$ cat src/rtl/adc_seq_pkg.sv
// Shared FSM encoding, default parameters and sizing helpers for the ADC conversion sequencer.
package adc_seq_pkg;

  typedef enum logic [1:0] {
    StIdle,
    StStart,
    StConvert,
    StHold
  } state_e;

  localparam int unsigned DefResultWidth   = 12;
  localparam int unsigned DefStartCycles   = 8;
  localparam int unsigned DefTimeoutCycles = 255;
  localparam int unsigned DefSyncStages    = 2;

  // Width of a saturating counter that must be able to hold max(a, b).
  function automatic int unsigned cnt_width(input int unsigned a, input int unsigned b);
    int unsigned m;
    m = (a > b) ? a : b;
    return unsigned'($clog2(m + 1));
  endfunction

endpackage

$ cat src/rtl/adc_sync_edge.sv
// Brings the asynchronous conv_done flag into the clk domain and flags its rising edges.
module adc_sync_edge #(
  parameter int unsigned SYNC_STAGES = 2
) (
  input  logic clk_i,
  input  logic rst_i,
  input  logic async_i,
  output logic rise_o
);

  logic [SYNC_STAGES-1:0] sync_q, sync_d;
  logic                   prev_q;

  // Shift the raw flag in at the bottom of the chain.
  always_comb begin
    sync_d    = sync_q << 1;
    sync_d[0] = async_i;
  end

  // Synchronizer chain plus the previous-value register for edge detection.
  always_ff @(posedge clk_i) begin
    if (rst_i) begin
      sync_q <= '0;
      prev_q <= 1'b0;
    end else begin
      sync_q <= sync_d;
      prev_q <= sync_q[SYNC_STAGES-1];
    end
  end

  assign rise_o = sync_q[SYNC_STAGES-1] & ~prev_q;

endmodule

$ cat src/rtl/adc_conv_sequencer.sv
// Sequences one SAR conversion: start pulse, enable window, completion/timeout, result handshake.
module adc_conv_sequencer
  import adc_seq_pkg::*;
#(
  parameter int unsigned RESULT_WIDTH   = DefResultWidth,
  parameter int unsigned START_CYCLES   = DefStartCycles,
  parameter int unsigned TIMEOUT_CYCLES = DefTimeoutCycles,
  parameter int unsigned SYNC_STAGES    = DefSyncStages
) (
  input  logic                    clk_i,
  input  logic                    rst_i,
  input  logic                    trig_i,
  output logic                    start_conv_o,
  output logic                    ena_out_o,
  input  logic                    conv_done_i,
  input  logic [RESULT_WIDTH-1:0] adc_data_i,
  output logic [RESULT_WIDTH-1:0] result_o,
  output logic                    result_valid_o,
  input  logic                    result_ready_i,
  output logic                    busy_o,
  output logic                    timeout_err_o,
  output logic                    overrun_err_o,
  input  logic                    err_clr_i
);

  localparam int unsigned     CntW        = cnt_width(START_CYCLES, TIMEOUT_CYCLES);
  localparam logic [CntW-1:0] StartLast   = CntW'(START_CYCLES - 1);
  localparam logic [CntW-1:0] TimeoutLast = CntW'(TIMEOUT_CYCLES - 1);

  state_e                  state_q, state_d;
  logic [CntW-1:0]         cnt_q, cnt_d;
  logic [RESULT_WIDTH-1:0] result_q;
  logic                    start_conv_q, ena_q, valid_q, busy_q;
  logic                    timeout_err_q, timeout_err_d;
  logic                    overrun_err_q, overrun_err_d;
  logic                    done_rise, capture, timeout_set, overrun_set;

  adc_sync_edge #(
    .SYNC_STAGES(SYNC_STAGES)
  ) u_sync_edge (
    .clk_i  (clk_i),
    .rst_i  (rst_i),
    .async_i(conv_done_i),
    .rise_o (done_rise)
  );

  // Next-state decode; trig outside IDLE only flags an overrun.
  always_comb begin
    state_d     = state_q;
    capture     = 1'b0;
    timeout_set = 1'b0;
    overrun_set = 1'b0;
    unique case (state_q)
      StIdle: begin
        if (trig_i) state_d = StStart;
      end
      StStart: begin
        overrun_set = trig_i;
        if (cnt_q == StartLast) state_d = StConvert;
      end
      StConvert: begin
        overrun_set = trig_i;
        // An edge on the last allowed cycle still counts as completion.
        if (done_rise) begin
          capture = 1'b1;
          state_d = StHold;
        end else if (cnt_q == TimeoutLast) begin
          timeout_set = 1'b1;
          state_d     = StIdle;
        end
      end
      StHold: begin
        overrun_set = trig_i;
        if (result_ready_i) state_d = StIdle;
      end
      default: state_d = StIdle;
    endcase
  end

  // Per-state cycle counter: restarts on every transition, saturates instead of wrapping.
  always_comb begin
    if (state_d != state_q) begin
      cnt_d = '0;
    end else if (cnt_q == {CntW{1'b1}}) begin
      cnt_d = cnt_q;
    end else begin
      cnt_d = cnt_q + CntW'(1);
    end
  end

  // Sticky error flags; a set on the same edge as a clear wins.
  always_comb begin
    timeout_err_d = timeout_set | (timeout_err_q & ~err_clr_i);
    overrun_err_d = overrun_set | (overrun_err_q & ~err_clr_i);
  end

  // State, counter, flags and glitch-free registered outputs decoded from the next state.
  always_ff @(posedge clk_i) begin
    if (rst_i) begin
      state_q       <= StIdle;
      cnt_q         <= '0;
      result_q      <= '0;
      start_conv_q  <= 1'b0;
      ena_q         <= 1'b0;
      valid_q       <= 1'b0;
      busy_q        <= 1'b0;
      timeout_err_q <= 1'b0;
      overrun_err_q <= 1'b0;
    end else begin
      state_q       <= state_d;
      cnt_q         <= cnt_d;
      start_conv_q  <= (state_d == StStart);
      ena_q         <= (state_d == StStart) || (state_d == StConvert);
      valid_q       <= (state_d == StHold);
      busy_q        <= (state_d != StIdle);
      timeout_err_q <= timeout_err_d;
      overrun_err_q <= overrun_err_d;
      if (capture) result_q <= adc_data_i;
    end
  end

  assign start_conv_o   = start_conv_q;
  assign ena_out_o      = ena_q;
  assign result_o       = result_q;
  assign result_valid_o = valid_q;
  assign busy_o         = busy_q;
  assign timeout_err_o  = timeout_err_q;
  assign overrun_err_o  = overrun_err_q;

endmodule
$ cat config.mk
export PLATFORM = asap7
export DESIGN_NAME = adc_conv_sequencer
export DESIGN_NICKNAME = d
export VERILOG_FILES = /design/src/rtl/adc_seq_pkg.sv /design/src/rtl/adc_sync_edge.sv /design/src/rtl/adc_conv_sequencer.sv
export SDC_FILE = /design/constraint.sdc
export NUM_CORES = 1
export LEC_CHECK = 0
export BUFFER_PORTS_ARGS = -buffer_cell BUFx4_ASAP7_75t_R
export CAP_MARGIN = 20
export CORE_MARGIN = 2.5
export CORE_UTILIZATION = 45
export CORNER = BC
export DETAILED_ROUTE_END_ITERATION = 7
export PLACE_DENSITY = 0.7
export SYNTH_ARGS = -nofsm -noshare
export SYNTH_HDL_FRONTEND = slang
export SYNTH_SLANG_ARGS = --single-unit
$ cat constraint.sdc
# times in ps, capacitances in fF
create_clock -name clk_i -period 491 [get_ports clk_i]
set_input_delay 24.55 -clock clk_i [delete_from_list [all_inputs] [get_ports clk_i]]
set_output_delay 24.55 -clock clk_i [all_outputs]
set_load 5 [all_outputs]
$ cat asap7_excerpts/config.mk
# From asap7/config.mk (excerpt)
# The design's config.mk overrides what is set with ?=.
export DONT_USE_CELLS          = *x1p*_ASAP7* *xp*_ASAP7*
export DONT_USE_CELLS          += SDF* ICG*
export IO_PLACER_H             ?= M4
export IO_PLACER_V             ?= M5
export MIN_ROUTING_LAYER       ?= M2
export MIN_CLK_ROUTING_LAYER   ?= M4
export MAX_ROUTING_LAYER       ?= M7
$ cat asap7_excerpts/tech.lef
# From asap7/lef/asap7_tech_1x_201209.lef (excerpt)
LAYER M1
  TYPE ROUTING ;
  DIRECTION VERTICAL ;
  PITCH 0.036 ;
  WIDTH 0.018 ;
END M1
LAYER M2
  TYPE ROUTING ;
  DIRECTION HORIZONTAL ;
  WIDTH 0.018 ;
  PITCH 0.045 0.036 ;
END M2
LAYER M3
  TYPE ROUTING ;
  DIRECTION VERTICAL ;
  PITCH 0.036 ;
  WIDTH 0.018 ;
END M3
LAYER M4
  TYPE ROUTING ;
  DIRECTION HORIZONTAL ;
  PITCH 0.048 ;
  WIDTH 0.024 ;
END M4
LAYER M5
  TYPE ROUTING ;
  DIRECTION VERTICAL ;
  PITCH 0.048 ;
  WIDTH 0.024 ;
END M5
LAYER M6
  TYPE ROUTING ;
  DIRECTION HORIZONTAL ;
  PITCH 0.064 ;
  WIDTH 0.032 ;
END M6
LAYER M7
  TYPE ROUTING ;
  DIRECTION VERTICAL ;
  PITCH 0.064 ;
  WIDTH 0.032 ;
  TYPE ROUTING ;
  DIRECTION VERTICAL ;
END M7
# From asap7/lef/asap7sc7p5t_28_R_1x_220121a.lef (excerpt)
SITE asap7sc7p5t
  CLASS CORE ;
  SIZE 0.054 BY 0.270 ;
END asap7sc7p5t
$ cat asap7_excerpts/setRC.tcl
# From asap7/setRC.tcl (excerpt)
# Resistance in kohm and capacitance in fF, per um of wire. Final timing uses extracted values instead.
set_layer_rc -layer M2 -resistance 4.62311E-02 -capacitance 1.84542E-01
set_layer_rc -layer M3 -resistance 3.63251E-02 -capacitance 1.53955E-01
set_layer_rc -layer M4 -resistance 2.03083E-02 -capacitance 1.89434E-01
set_layer_rc -layer M5 -resistance 1.93005E-02 -capacitance 1.71593E-01
set_layer_rc -layer M6 -resistance 1.18619E-02 -capacitance 1.76146E-01
set_layer_rc -layer M7 -resistance 1.25311E-02 -capacitance 1.47030E-01
set_wire_rc -signal -resistance 3.23151E-02 -capacitance 1.73323E-01
set_wire_rc -clock -resistance 5.13971E-02 -capacitance 1.44549E-01
$ cat asap7_excerpts/cells.lib
/* Excerpt of the cell library that the flow read, with its values unchanged. It holds, for a
   selection of cell families, the type with the most total area after synthesis (run 1). It also
   covers part of the worst setup path after layout (run 1). Some of that path's arcs have their
   delay table, with only the index points near the path's slews and loads. Of an arc's conditions,
   only those that set its delay on the path are kept. All files have the units and conditions of
   the first. Other cells, attributes and tables are omitted. */
/* asap7/lib/NLDM/asap7sc7p5t_INVBUF_RVT_FF_nldm_220122.lib.gz */
library (asap7sc7p5t_INVBUF_RVT_FF_nldm_211120) {
  delay_model : table_lookup;
  capacitive_load_unit (1,ff);
  leakage_power_unit : "1pW";
  time_unit : "1ps";
  voltage_unit : "1V";
  nom_temperature : 0;
  nom_voltage : 0.77;
  operating_conditions (PVT_0P77V_0C) {
    process : 1;
    temperature : 0;
    voltage : 0.77;
  }
  lu_table_template (delay_template_7x7_x1) {
    variable_1 : input_net_transition;
    variable_2 : total_output_net_capacitance;
  }
  cell (INVx1_ASAP7_75t_R) {
    area : 0.04374;
    leakage_power () {
      value : 32.6162;
    }
    pin (Y) {
      direction : output;
      function : "!A";
      timing () {
        related_pin : "A";
        timing_sense : negative_unate;
        timing_type : combinational;
        cell_fall (delay_template_7x7_x1) {
          index_1 ("20, 40, 80");
          index_2 ("2.88, 5.76, 11.52");
          values ( \
            "14.3589, 21.2492, 34.4354", \
            "18.6943, 27.2499, 40.9069", \
            "24.021, 35.6269, 53.035" \
          );
        }
      }
    }
    pin (A) {
      direction : input;
      capacitance : 0.683716;
    }
  }
}
/* asap7/lib/NLDM/asap7sc7p5t_OA_RVT_FF_nldm_211120.lib.gz */
library (asap7sc7p5t_OA_RVT_FF_nldm_211120) {
  lu_table_template (delay_template_7x7_x1) {
    variable_1 : input_net_transition;
    variable_2 : total_output_net_capacitance;
  }
  cell (OA211x2_ASAP7_75t_R) {
    area : 0.11664;
    leakage_power () {
      value : 109.87;
    }
    pin (Y) {
      direction : output;
      function : "(A1 * B * C) + (A2 * B * C)";
      timing () {
        related_pin : "B";
        timing_sense : positive_unate;
        timing_type : combinational;
        when : "(A1 * A2 * C)";
        cell_fall (delay_template_7x7_x1) {
          index_1 ("5, 10, 20");
          index_2 ("5.76, 11.52");
          values ( \
            "33.0229, 40.6906", \
            "34.6137, 42.2793", \
            "37.7473, 45.4664" \
          );
        }
      }
    }
    pin (A1) {
      direction : input;
      capacitance : 0.541166;
    }
    pin (A2) {
      direction : input;
      capacitance : 0.570419;
    }
    pin (B) {
      direction : input;
      capacitance : 0.437017;
    }
    pin (C) {
      direction : input;
      capacitance : 0.447261;
    }
  }
}
/* asap7/lib/NLDM/asap7sc7p5t_SIMPLE_RVT_FF_nldm_211120.lib.gz */
library (asap7sc7p5t_SIMPLE_RVT_FF_nldm_250407) {
  lu_table_template (delay_template_7x7) {
    variable_1 : input_net_transition;
    variable_2 : total_output_net_capacitance;
  }
  cell (AND4x1_ASAP7_75t_R) {
    area : 0.10206;
    pin (Y) {
      direction : output;
      function : "(A * B * C * D)";
      timing () {
        related_pin : "B";
        timing_sense : positive_unate;
        timing_type : combinational;
        cell_fall (delay_template_7x7) {
          index_1 ("80, 160");
          index_2 ("0.72, 1.44, 2.88");
          values ( \
            "23.9323, 26.1262, 29.8473", \
            "30.2833, 32.708, 36.6536" \
          );
        }
      }
    }
    pin (A) {
      direction : input;
      capacitance : 0.65759;
    }
    pin (B) {
      direction : input;
      capacitance : 0.613859;
    }
    pin (C) {
      direction : input;
      capacitance : 0.612111;
    }
    pin (D) {
      direction : input;
      capacitance : 0.630056;
    }
  }
  cell (NAND2x1_ASAP7_75t_R) {
    area : 0.08748;
    cell_leakage_power : 73.0228;
    leakage_power () {
      value : 73.0228;
    }
    pin (Y) {
      direction : output;
      function : "(!A) + (!B)";
    }
    pin (A) {
      direction : input;
      capacitance : 1.07898;
    }
    pin (B) {
      direction : input;
      capacitance : 1.08055;
    }
  }
  cell (OR4x1_ASAP7_75t_R) {
    area : 0.10206;
    pin (Y) {
      direction : output;
      function : "(A) + (B) + (C) + (D)";
      timing () {
        related_pin : "A";
        timing_sense : positive_unate;
        timing_type : combinational;
        cell_fall (delay_template_7x7) {
          index_1 ("10, 20, 40");
          index_2 ("11.52, 23.04, 46.08");
          values ( \
            "52.3677, 79.3021, 132.608", \
            "55.0602, 81.9959, 135.314", \
            "60.2347, 87.1943, 140.498" \
          );
        }
      }
    }
    pin (A) {
      direction : input;
      capacitance : 0.65693;
    }
    pin (B) {
      direction : input;
      capacitance : 0.613645;
    }
    pin (C) {
      direction : input;
      capacitance : 0.612334;
    }
    pin (D) {
      direction : input;
      capacitance : 0.630443;
    }
  }
}
/* asap7/lib/NLDM/asap7sc7p5t_SEQ_RVT_FF_nldm_220123.lib */
library (asap7sc7p5t_SEQ_RVT_FF_nldm_220123) {
  lu_table_template (delay_template_7x7) {
    variable_1 : input_net_transition;
    variable_2 : total_output_net_capacitance;
  }
  cell (DFFHQNx1_ASAP7_75t_R) {
    area : 0.2916;
    leakage_power () {
      value : 150.698;
    }
    pin (QN) {
      direction : output;
      function : "IQN";
      timing () {
        related_pin : "CLK";
        timing_sense : non_unate;
        timing_type : rising_edge;
        cell_rise (delay_template_7x7) {
          index_1 ("10, 20, 40");
          index_2 ("2.88, 5.76, 11.52");
          values ( \
            "44.0722, 53.2093, 69.1807", \
            "46.6707, 55.7888, 71.7458", \
            "50.3807, 59.4977, 75.4545" \
          );
        }
      }
    }
    pin (CLK) {
      direction : input;
      capacitance : 0.52201;
    }
    pin (D) {
      direction : input;
      capacitance : 0.62135;
    }
    ff (IQN,IQNN) {
      clocked_on : "CLK";
      next_state : "!D";
    }
  }
}
Word-level counts from Yosys, hierarchy flattened. Index checks and enable logic that the tools add are counted.

Add/subtract/negate cells: 1. Eq/ne operators: 10. Multiplexer cells: 12. Bitwise operators: 7. Reduce and logical (&&, ||, !) cells: 5.

Operators by type and width (number): == test 8 bit (second input constant) (2); two-way mux 2 bit (5); adder 8 x 1 -> 8 bit (second input constant) (1); == test 2 bit (second input constant) (4); == test 8 x 3 -> 1 bit (second input constant) (1); one-hot mux 2 bit (4 select lines) (1); two-way mux 1 bit (6); == test 2 x 1 -> 1 bit (second input constant) (2); AND 1 bit (3); OR reduction 3 bit (1); zero test 2 bit (1); != test 2 bit (1); NOT 1 bit (2); OR 1 bit (2); nonzero test 2 bit (1); OR reduction 2 bit (1); logical OR 1 bit (1).

Bits in registers: 31. Output and inout port bits: 18.

Longest topological paths before layout. Gate-level depths: netlist (run 1).

Depth in word-level cells: 6. Depth in mapped cells: 7. Gate-level depth less buffers: 5.

Modules after synthesis. A second synthesis (run 1) with hierarchy kept.

Cell total of the unflattened synthesis: 160. Area total of the unflattened synthesis: 20.674 um^2.

Modules (own cells, without submodules): adc_conv_sequencer (times used 1, cells each 151, area each 19.231 um^2, sequential area each 8.165 um^2); adc_sync_edge (times used 1, cells each 9, area each 1.443 um^2, sequential area each 0.875 um^2).

Worst setup path before layout (run 1). OpenSTA, ideal clock, no wires.

Kind: register to register. Start point: reg cnt_q[4]. End point: reg cnt_q[3]. Data arrival time: 215.6 ps. Slack: 265.3 ps. Stages on the path, launching flop included: 7. Buffers on the path: 1. Cell sequence: DFFHQNx1 > OR4x2 > OR3x1 > OR5x1 > OA211x2 > BUFx6f > OA211x2.

Cells in the longest elaborated chain, start to end: 6. Elaborated cells on any way between the ends: 9.

RTL lines: from (decl) (RTL line adc_conv_sequencer.sv:31) `logic [CntW-1:0] cnt_q, cnt_d;`; from (signal assigned) (RTL line adc_conv_sequencer.sv:111) `cnt_q <= cnt_d;`; == test 8 bit (RTL line adc_conv_sequencer.sv:67) `end else if (cnt_q == TimeoutLast) begin`; two-way mux 2 bit (RTL line adc_conv_sequencer.sv:67); two-way mux 2 bit (RTL line adc_conv_sequencer.sv:64) `if (done_rise) begin`; one-hot mux 2 bit (4 select lines) (RTL line adc_conv_sequencer.sv:53) `unique case (state_q)`; != test 2 bit (RTL line adc_conv_sequencer.sv:82) `if (state_d != state_q) begin`; OR reduction 2 bit (no line).

Several ways; a longest one is shown, not always the timed one. A chain may end at the register's enable or synchronous reset.

Worst setup path after layout (run 1).
Start point: reg state_q[0]. End point: reg cnt_q[3].

Cells in the longest elaborated chain, start to end: 5. Elaborated cells on any way between the ends: 12.

RTL lines: from (decl) (RTL line adc_conv_sequencer.sv:30) `state_e state_q, state_d;`; from (signal assigned) (RTL line adc_conv_sequencer.sv:100) `state_q <= StIdle;`; from (signal assigned) (RTL line adc_conv_sequencer.sv:110) `state_q <= state_d;`; two-way mux 2 bit (RTL line adc_conv_sequencer.sv:67); two-way mux 2 bit (RTL line adc_conv_sequencer.sv:64); one-hot mux 2 bit (4 select lines) (RTL line adc_conv_sequencer.sv:53); != test 2 bit (*) (RTL line adc_conv_sequencer.sv:82); OR reduction 2 bit (no line) (*).

Every way passes the cells marked *; elsewhere a longest branch is shown, timed or not.

Use of the excerpt's cells after synthesis (run 1).
Cells by type: DFFHQNx1 (number 31, area 9.040 um^2); OA211x2 (number 16, area 1.866 um^2); NAND2x1 (number 14, area 1.225 um^2); INVx1 (number 26, area 1.137 um^2); AND4x1 (number 2, area 0.204 um^2); OR4x1 (number 1, area 0.102 um^2); other types (19) (number 58, area 6.080 um^2); all cells (number 148, area 19.654 um^2).

Cell delays on the worst setup path of the routed design (run 1). With extracted wires. A load is pins plus wire; the timer also models wire resistance, so a delay can differ from the table's value at that load.

Kind: register to register. Clock arrival at the launching flip-flop: 35.7 ps.

Arc by arc: DFFHQNx1 (pins CLK->QN, transitions rise->rise, input wire delay 0.0 ps, input transition 20.8 ps, fanout 7, output load 5.37 fF, cell delay 54.5 ps, arrival at the output 90.2 ps); INVx1 (pins A->Y, transitions rise->fall, input wire delay 0.5 ps, input transition 41.0 ps, fanout 5, output load 3.47 fF, cell delay 20.5 ps, arrival at the output 111.2 ps); OR4x1 (pins A->Y, transitions fall->fall, input wire delay 0.2 ps, input transition 26.7 ps, fanout 26, output load 23.56 fF, cell delay 82.6 ps, arrival at the output 194.0 ps); AND4x1 (pins B->Y, transitions fall->fall, input wire delay 1.0 ps, input transition 129.1 ps, fanout 1, output load 0.62 fF, cell delay 27.5 ps, arrival at the output 222.5 ps); OA211x2 (pins B->Y, transitions fall->fall, input wire delay 0.0 ps, input transition 8.4 ps, fanout 8, output load 5.84 fF, cell delay 33.8 ps, arrival at the output 256.4 ps); OA211x2 (pins C->Y, transitions fall->fall, input wire delay 1.0 ps, input transition 22.9 ps, fanout 1, output load 0.69 fF, cell delay 31.5 ps, arrival at the output 288.8 ps).

Data arrival time: 288.8 ps. Data required time: 526.0 ps. Slack: 237.2 ps.

==> summary.md, run 1 <==
| Metric | Value |
|---|---|
| TritonCTS clock tree | `built` |
| Crit path from | `state_q[0]` |
| CTS resizes | `0` |
| Yosys warning count | `1` |
| Area of the multi-input gates | `8.73 µm²` |
| Clk sinks | `31` |
| Seq cells post-synth | `31` |
| Initial Util | `48.4%` |
| Top-area cell type share of the netlist area | `46.0%` |
| Die width | `11.6 µm` |
| Total die area | `135 µm²` |
| CP max FO | `26` |
| Synth area leaders | `DFFHQNx1 46%, OA211x2 9.5%, NAND2x1 6.2%` |
| CTS clk-pin slew, worst paths | `21 ps` |
| Critical path class | `reg2reg` |
| DR WL/cell | `1.68 µm` |
| CTS Hold Bufs | `0` |
| Final setup fails | `0` |
| Area leader, netlist | `DFFHQNx1` |
| Top cell by count, worst path | `OA211x2` |
| Most used DFF post-synth | `DFFHQNx1` |
| Power Total | `0.209 mW` |
| First-pass GRT wire length | `591 µm` |
| # DRC | `0` |
| Post-Syn Area | `19.7 µm²` |
| Worst Skew | `2.77 ps` |
| DP Worst Slack | `234 ps` |
| Drt first pass iters | `2` |
| Post-DP Area | `23.8 µm²` |
| Final WS setup | `237 ps` |
| Run status | `finished clean` |
| Worst EP required | `526 ps` |
| Critical-path cell list | `INVx1, OR4x1, AND4x1, OA211x2, OA211x2` |
| Yosys cell types | `25` |
| Post-layout instance area | `24.5 µm²` |
| CP arrival | `289 ps` |
| Worst slew pin tran | `151 ps` |
| Syn nets | `166` |
| Number of port buffers | `35` |
| Max capacitance violation total | `0` |
| Startpoint Class | `register` |
| Area growth from synthesis to layout | `24.9%` |
| Rel. slew slack | `52.9%` |
| Pleak | `15.0 nW` |
| Max Freq | `3.94 GHz` |
| Clock Tree Root | `BUFx2` |
| Worst min-delay path startpoint | `rst_i` |
| Top cells by count, synth | `31 x DFFHQNx1, 26 x INVx1, 16 x OA211x2` |
| Clock latency on the worst-skew pair | `36 ps` |
| Synthesized instance count | `148` |
| Row count | `23` |
| Maximum VDD drop | `2.45 mV` |
| Placed Cells | `220` |
| Total gr overflow | `0` |
| DRT antenna net count | `0` |
| # fillers | `210` |
| Crit path largest cell delay | `83 ps` |
| CTS Buf Count | `5` |
| Total Routing Usage GR | `3.44%` |
| Clk buf depth | `2` |
| Detailed Place HPWL | `305 µm` |
| DR vias/cell | `5.81` |
| Final Hold Viols | `0` |
| Fin nets | `199` |
| Post-route minimum period | `254 ps` |
| Count leader, synth | `DFFHQNx1` |
| Sequential-to-total area share from yosys stat | `46.0%` |
| I/O pin count | `36` |
| Final wirelength | `381 µm` |
| Final count of pins violating max slew | `0` |
| HP Class | `in2reg` |
| Die H | `11.6 µm` |
| Final setup TNS | `0 ps` |
| RSZ-0062 raised after global routing | `no` |
| Asr flop ratio synth | `0%` |
| Share of layout cells above drive strength 1 | `43.1%` |
| Non-filler instance count after layout | `227` |
| Vias | `1320` |
| Ant. Diodes | `0` |
| Core area | `40.6 µm²` |
| Average size of a mapped cell | `0.133 µm²` |
| H-tree level count | `2` |
| Reg-to-reg startpoint | `state_q[0]` |
| Initial DRC Count | `28` |
| WHS | `1.71 ps` |
| Storage element area | `9.04 µm²` |
| Post-CTS setup buffer count | `0` |
| Power Dens Cells | `8500 mW/mm²` |
| Largest net degree at the start of global routing | `27` |
| Vias in the first global route | `1230` |
| Period utilisation layout | `51.7%` |
| CP max-delay cell | `OR4x1` |
| Final Util | `60.5%` |
| Placer Congestion | `0.503` |
| Kind of end point of the critical path | `register` |
-- critical path, delay by kind of cell, from the launching register on --
kind                   cells  cell delay, ps
AND/OR/NAND/NOR            2             110
AO/OA/AOI/OAI              2              65
flip-flops                 1              54
buffers and inverters      1              21
-- registers in the layout, summed over array words and instances (netlist names) --
signal,flops
cnt_q,8
result_valid_o,1
result_o,12
ena_out_o,1
u_sync_edge.prev_q,1
state_q,2
u_sync_edge.sync_q,2
timeout_err_o,1
busy_o,1
overrun_err_o,1
start_conv_o,1
-- power by group --
group | internal (mW) | total, mW | switching [mW]
Combinational | 0.0205 | 0.0372 | 0.0167
Sequential | 0.103 | 0.107 | 0.00495
Clock | 0.0323 | 0.0639 | 0.0317
Total | 0.155 | 0.209 | 0.0533
-- placed cells by master (no fill, tap or decap), types with 2 or more instances in the layout --
cell	count
BUFx4	35
DFFHQNx1	31
INVx1	26
OA211x2	16
NAND2x1	14
OR3x1	9
NOR2x1	8
OA21x2	7
AND2x2	5
BUFx2	5
OAI21x1	4
NOR3x1	3
XOR2x2	3
AND4x1	2
OR2x2	2
-- cell families (layout without fill, tap and decap cells) --
| family | after synthesis | in the layout | share of synthesized area, % |
|---|---|---|---|
| AND/OR/NAND/NOR | 49 | 49 | 24.0 |
| buffers and inverters | 35 | 68 | 9.57 |
| XOR/XNOR | 3 | 3 | 2.45 |
| flip-flops | 31 | 31 | 46.0 |
| AO/OA/AOI/OAI | 30 | 30 | 18.0 |
-- worst paths after layout --
path,to,slack (ps),cells past startpoint
worst max register to register,cnt_q[3],237,5
worst min register to register,u_sync_edge.sync_q[1],31,1
worst min-delay path,u_sync_edge.sync_q[1],2,2
worst max-delay path,cnt_q[3],237,5
-- layout make-up --
cell class                 instances  area share (%)
clock buffer                       7            2.91
inverter                          26            4.63
multi-input combinational         82            35.6
sequential                        31            36.8
tap                               46            5.47
timing repair buffer              35            14.6
-- routing by layer --
| metal | up-vias | wire, µm | track usage (%) |
|---|---|---|---|
| M1 | 551 | - | - |
| M2 | 678 | 144 | 6.65 |
| M3 | 66 | 155 | 5.79 |
| M4 | 25 | 42 | 2.53 |
| M5 | 0 | 39 | 2.13 |
| M6 | 0 | 0 | 0 |
| M7 | - | 0 | 0 |
Note: power is estimated with default switching activity, not from simulation.
==> inputs of run 2 (changes only) <==
- clock period: 491 -> 250 ps (I/O delays scaled with it)
==> run 2 against run 1 <==
Die area unchanged. Power increased to 2.5 times the previous value. Global-route usage increased by 0.37 points. Via count increased by 7.2%. Worst setup slack got worse by 210 ps. First-iteration DRC count increased by 86%. Register-to-register slack got worse by 210 ps. Hold slack improved by 3.3 ps. Critical endpoint unchanged. Largest cell class unchanged.
==> summary.md, run 2 (same netlist as run 1, synthesis figures left out) <==
| Metric | Value |
|---|---|
| Pleak | `17.1 nW` |
| Worst EP required | `290 ps` |
| Power Dens Cells | `19400 mW/mm²` |
| Final Util | `66.2%` |
| TritonCTS clock tree | `built` |
| Vias | `1415` |
| Core area | `40.6 µm²` |
| CP arrival | `261 ps` |
| Share of layout cells above drive strength 1 | `49.3%` |
| CP max FO | `8` |
| Commonest non-fill, non-tap cells in the layout | `35 x BUFx4, 31 x DFFHQNx1, 26 x INVx1` |
| Maximum VDD drop | `6.05 mV` |
| DR vias/cell | `5.68` |
| Period utilisation layout | `88.6%` |
| Commonest non-fill, non-tap cell in the layout | `BUFx4` |
| First-pass GRT wire length | `662 µm` |
| DR WL/cell | `1.62 µm` |
| Worst slew pin tran | `67.8 ps` |
| Initial DRC Count | `52` |
| Clock Tree Root | `BUFx2` |
| Startpoint Class | `register` |
| Area of the multi-input gates | `8.73 µm²` |
| Final Hold Viols | `0` |
| Row count | `23` |
| Post-route minimum period | `222 ps` |
| Die width | `11.6 µm` |
| Worst Skew | `2.93 ps` |
| Total gr overflow | `0` |
| Final count of pins violating max slew | `0` |
| Clock latency on the worst-skew pair | `37 ps` |
| WL M3 | `191 µm` |
| Vias in the first global route | `1430` |
| CTS Buf Count | `5` |
| Storage element area | `9.04 µm²` |
| Run status | `finished clean` |
| # DRC | `0` |
| Clk sinks | `31` |
| Rel. slew slack | `78.8%` |
| DRT antenna net count | `0` |
| Number of port buffers | `35` |
| Final setup TNS | `0 ps` |
| RSZ-0062 raised after global routing | `no` |
| Total Routing Usage GR | `3.80%` |
| Initial Util | `48.4%` |
| Max reg flops | `12` |
| Final setup fails | `0` |
| HP Class | `in2reg` |
| H-tree level count | `2` |
| Area growth from synthesis to layout | `36.7%` |
| Placer Congestion | `0.501` |
| Total die area | `135 µm²` |
| Detailed Place HPWL | `317 µm` |
| Largest net degree at the start of global routing | `25` |
| Kind of end point of the critical path | `register` |
| M4 routed WL | `28 µm` |
| CTS resizes | `0` |
| Final wirelength | `404 µm` |
| Clk buf depth | `2` |
| Critical path class | `reg2reg` |
| # fillers | `218` |
| Fin nets | `220` |
| I/O pin count | `36` |
| Max capacitance violation total | `0` |
| Die H | `11.6 µm` |
| Ant. Diodes | `0` |
| Max Freq | `4.51 GHz` |
| Routed M2 length | `149 µm` |
| Power Total | `0.522 mW` |
| Drt first pass iters | `2` |
| CTS clk-pin slew, worst paths | `24 ps` |
-- run 2: cell count changes in the layout (fill, tap and decap cells not counted) --
cell and change:
BUFx2 +18, BUFx3 +3, BUFx4f -1, BUFx24 +2
-- run 2: through the flow --
| stage | setup slack [ps] | cell area (µm²) | hold slack [ps] | cells |
|---|---|---|---|---|
| after floorplan | 24.3 | 19.7 | 14.7 | 148 |
| after global placement | 27.4 | 24.1 | 30.8 | 223 |
| after detailed placement | 23.5 | 24.1 | 31.5 | 223 |
| after CTS | 29.7 | 26.8 | 0.748 | 248 |
| after global routing | 23.2 | 26.9 | 2.79 | 249 |
| final | 28.5 | 26.9 | 5.03 | 249 |
-- run 2: final timing paths --
path	endpoint	cells after the start	slack (ps)	from
min reg2reg	u_sync_edge.sync_q[1]	1	34	u_sync_edge.sync_q[0]
min	overrun_err_o	3	5	trig_i
max reg2reg	cnt_q[3]	5	28	cnt_q[5]
max	cnt_q[3]	5	28	cnt_q[5]
-- run 2: what timing repair did --
item / in CTS / in global routing
hold endpoints to repair: 20 / 1
setup buffers: 0 / 0
hold buffers: 17 / 1
-- run 2: where the power goes --
group | total [mW] | internal (mW) | switching (mW) | leakage (nW)
Sequential | 0.211 | 0.201 | 0.00972 | 5.07
Combinational | 0.0796 | 0.0448 | 0.0348 | 10.7
Clock | 0.232 | 0.160 | 0.0719 | 1.36
-- run 2: final cells by class --
cell class                      instances  area share (%)
Timing Repair Buffer                   56            19.2
Multi-Input combinational cell         82            32.5
Tap cell                               46            4.99
Clock buffer                            8            5.48
Sequential cell                        31            33.6
Inverter                               26            4.23
-- run 2: critical path, stage by stage, from the launching register on --
cell and delay (ps):
DFFHQNx1 51, OR4x2 41, OR3x1 26, OR5x1 35, OA211x2 37, OA211x2 31
-- run 2: layer usage --
layer  vias up  global-route usage [%]  part of all wire, %
M1         594                       -                    -
M2         739                    7.10                   37
M3          57                    7.43                   47
M4          25                    1.94                  6.9
M5           0                    2.19                  8.9
M6           0                       0                    0
M7           -                       0                    0
==> inputs of run 3 (changes only) <==
--- a/config.mk
+++ b/config.mk
@@ -11,4 +11,5 @@
 export CORE_UTILIZATION = 45
 export CORNER = BC
+export CTS_CLUSTER_SIZE = 28
 export DETAILED_ROUTE_END_ITERATION = 7
 export PLACE_DENSITY = 0.7
==> constraint.sdc (replaced) <==
# times in ps, capacitances in fF
create_clock -name clk_i -period 280 [get_ports clk_i]
set_input_delay 14 -clock clk_i [delete_from_list [all_inputs] [get_ports clk_i]]
set_output_delay 14 -clock clk_i [all_outputs]
set_load 1 [all_outputs]
==> run 3 against run 2 <==
Power down 30%. Clock skew down 0.50 ps. Design area down 4.3%. Register-to-register slack better by 25 ps. Sequential share of layout area up 1.5 points. Hold slack worse by 2.9 ps. Clock power down 51%. Critical path depth unchanged.
==> summary.md, run 3 (same netlist as run 1, synthesis figures left out) <==
| Metric | Value |
|---|---|
| Ant. Diodes | `0` |
| Critical path destination | `cnt_q[1]` |
| DR vias/cell | `5.67` |
| First-pass GRT wire length | `622 µm` |
| Startpoint Class | `register` |
| Worst EP required | `316 ps` |
| Area growth from synthesis to layout | `30.9%` |
| Power Total | `0.363 mW` |
| DRT antenna net count | `0` |
| Max reg flops | `12` |
| Maximum VDD drop | `3.81 mV` |
| Crit path from | `cnt_q[4]` |
| Post-layout instance area | `25.7 µm²` |
| # fillers | `203` |
| Top cell by count, worst path | `OA211x2` |
| Placer Congestion | `0.499` |
| Final setup fails | `0` |
| CP arrival | `263 ps` |
| Share of layout cells above drive strength 1 | `47.7%` |
| Final Util | `63.4%` |
| Die width | `11.6 µm` |
| Crit path largest cell delay | `53 ps` |
| Vias | `1378` |
| RR Endpoint | `cnt_q[1]` |
| Final setup TNS | `0 ps` |
| Period utilisation layout | `80.9%` |
| Rel. slew slack | `78.9%` |
| Worst reg2reg setup slack | `53 ps` |
| Top Family by Delay on Critical Path | `simple AND/OR/NAND/NOR gates` |
| Final Hold Viols | `0` |
| H-tree level count | `2` |
| Total die area | `135 µm²` |
| Initial Util | `48.4%` |
| Critical-path cell list | `OR4x2, OR3x1, OR5x1, OA211x2, OA211x2` |
| Drt first pass iters | `2` |
| FF-to-FF path depth | `5` |
| HP Class | `in2reg` |
| Routed M2 length | `151 µm` |
| Clock latency on the worst-skew pair | `37 ps` |
| Clk buf depth | `2` |
| Post-DP Area | `23.9 µm²` |
| WHS | `2.17 ps` |
| CTS Buf Count | `5` |
| Die H | `11.6 µm` |
| Row count | `23` |
| TritonCTS clock tree | `built` |
| Post-route minimum period | `227 ps` |
| Commonest non-fill, non-tap cells in the layout | `35 x BUFx4, 31 x DFFHQNx1, 26 x INVx1` |
| Initial DRC Count | `31` |
| I/O pin count | `36` |
| Core area | `40.6 µm²` |
| DR WL/cell | `1.61 µm` |
| Detailed Place HPWL | `306 µm` |
| Final wirelength | `392 µm` |
| Number of port buffers | `35` |
| Final count of pins violating max slew | `0` |
| Kind of end point of the critical path | `register` |
| Vias in the first global route | `1297` |
| Reg-to-reg startpoint | `cnt_q[4]` |
| Power Dens Cells | `14100 mW/mm²` |
| Clk sinks | `31` |
| Max capacitance violation total | `0` |
| Commonest non-fill, non-tap cell in the layout | `BUFx4` |
| Total gr overflow | `0` |
| Worst slew pin tran | `67.4 ps` |
| M4 routed WL | `30 µm` |
| Clock Tree Root | `BUFx2` |
| CP max FO | `8` |
| CP max-delay cell | `DFFHQNx1` |
| WP buf/inv | `0` |
| WL M3 | `170 µm` |
| Largest net degree at the start of global routing | `25` |
| Total Routing Usage GR | `3.61%` |
| RSZ-0062 raised after global routing | `no` |
| CTS resizes | `0` |
| Critical path class | `reg2reg` |
| # DRC | `0` |
| Run status | `finished clean` |
| Max Freq | `4.41 GHz` |
| Worst Skew | `2.42 ps` |
| Pleak | `15.8 nW` |
| Fin nets | `215` |
| CTS clk-pin slew, worst paths | `22 ps` |
| Crit path depth | `5` |
run 3: changes by cell type in the layout (fill, tap and decap cells not counted), sizes merged:
cell	before	now
BUF	64	58
run 3: metrics by stage:
step	setup WS, ps	std cells
2_1_floorplan	54.3	148
3_3_place_gp	52.9	221
3_5_place_dp	49.7	221
4_1_cts	54.5	243
5_1_grt	50.1	243
6_report	53.4	243
run 3: how the worst min path moves through the flow:
stage                      from               endpoint  slack [ps]  cells past startpoint
floorplan           conv_done_i  u_sync_edge.sync_q[0]          16                      1
global placement          rst_i  u_sync_edge.sync_q[1]          32                      2
detailed placement        rst_i  u_sync_edge.sync_q[1]          32                      2
CTS                       rst_i  u_sync_edge.sync_q[1]           1                      3
global route              rst_i  u_sync_edge.sync_q[1]         0.4                      3
finish                    rst_i  u_sync_edge.sync_q[1]           2                      3
run 3: metal layers:
metal,global-route usage (%),up-vias,part of all wire [%]
M5,2.40,0,9.9
M2,6.86,712,39
M7,0,-,0
M4,2.12,28,7.7
M1,-,583,-
M6,0,0,0
M3,6.49,55,43
run 3: worst min-delay path, cell delays in order:
cell and delay [ps]:
BUFx2 10, BUFx4 20, NOR2x1 7
run 3: what timing repair did:
action                    CTS  global route
hold endpoints to repair   20             0
setup buffers               0             0
hold buffers               15             0
run 3: final cells by class:
cell class	count	area [µm²]	area share [%]
flip-flops and latches	31	9.04	35.1
multi-input cells	82	8.73	34.0
repair buffers	51	4.75	18.5
well taps	46	1.34	5.22
inverters	26	1.14	4.42
clock buffers	7	0.714	2.78
run 3: where the power goes:
part           leakage (nW)  switching [mW]  total (mW)  internal, mW
clock network         0.533          0.0564       0.113        0.0566
registers              5.07         0.00874       0.189         0.180
logic                  10.2          0.0227      0.0618        0.0391
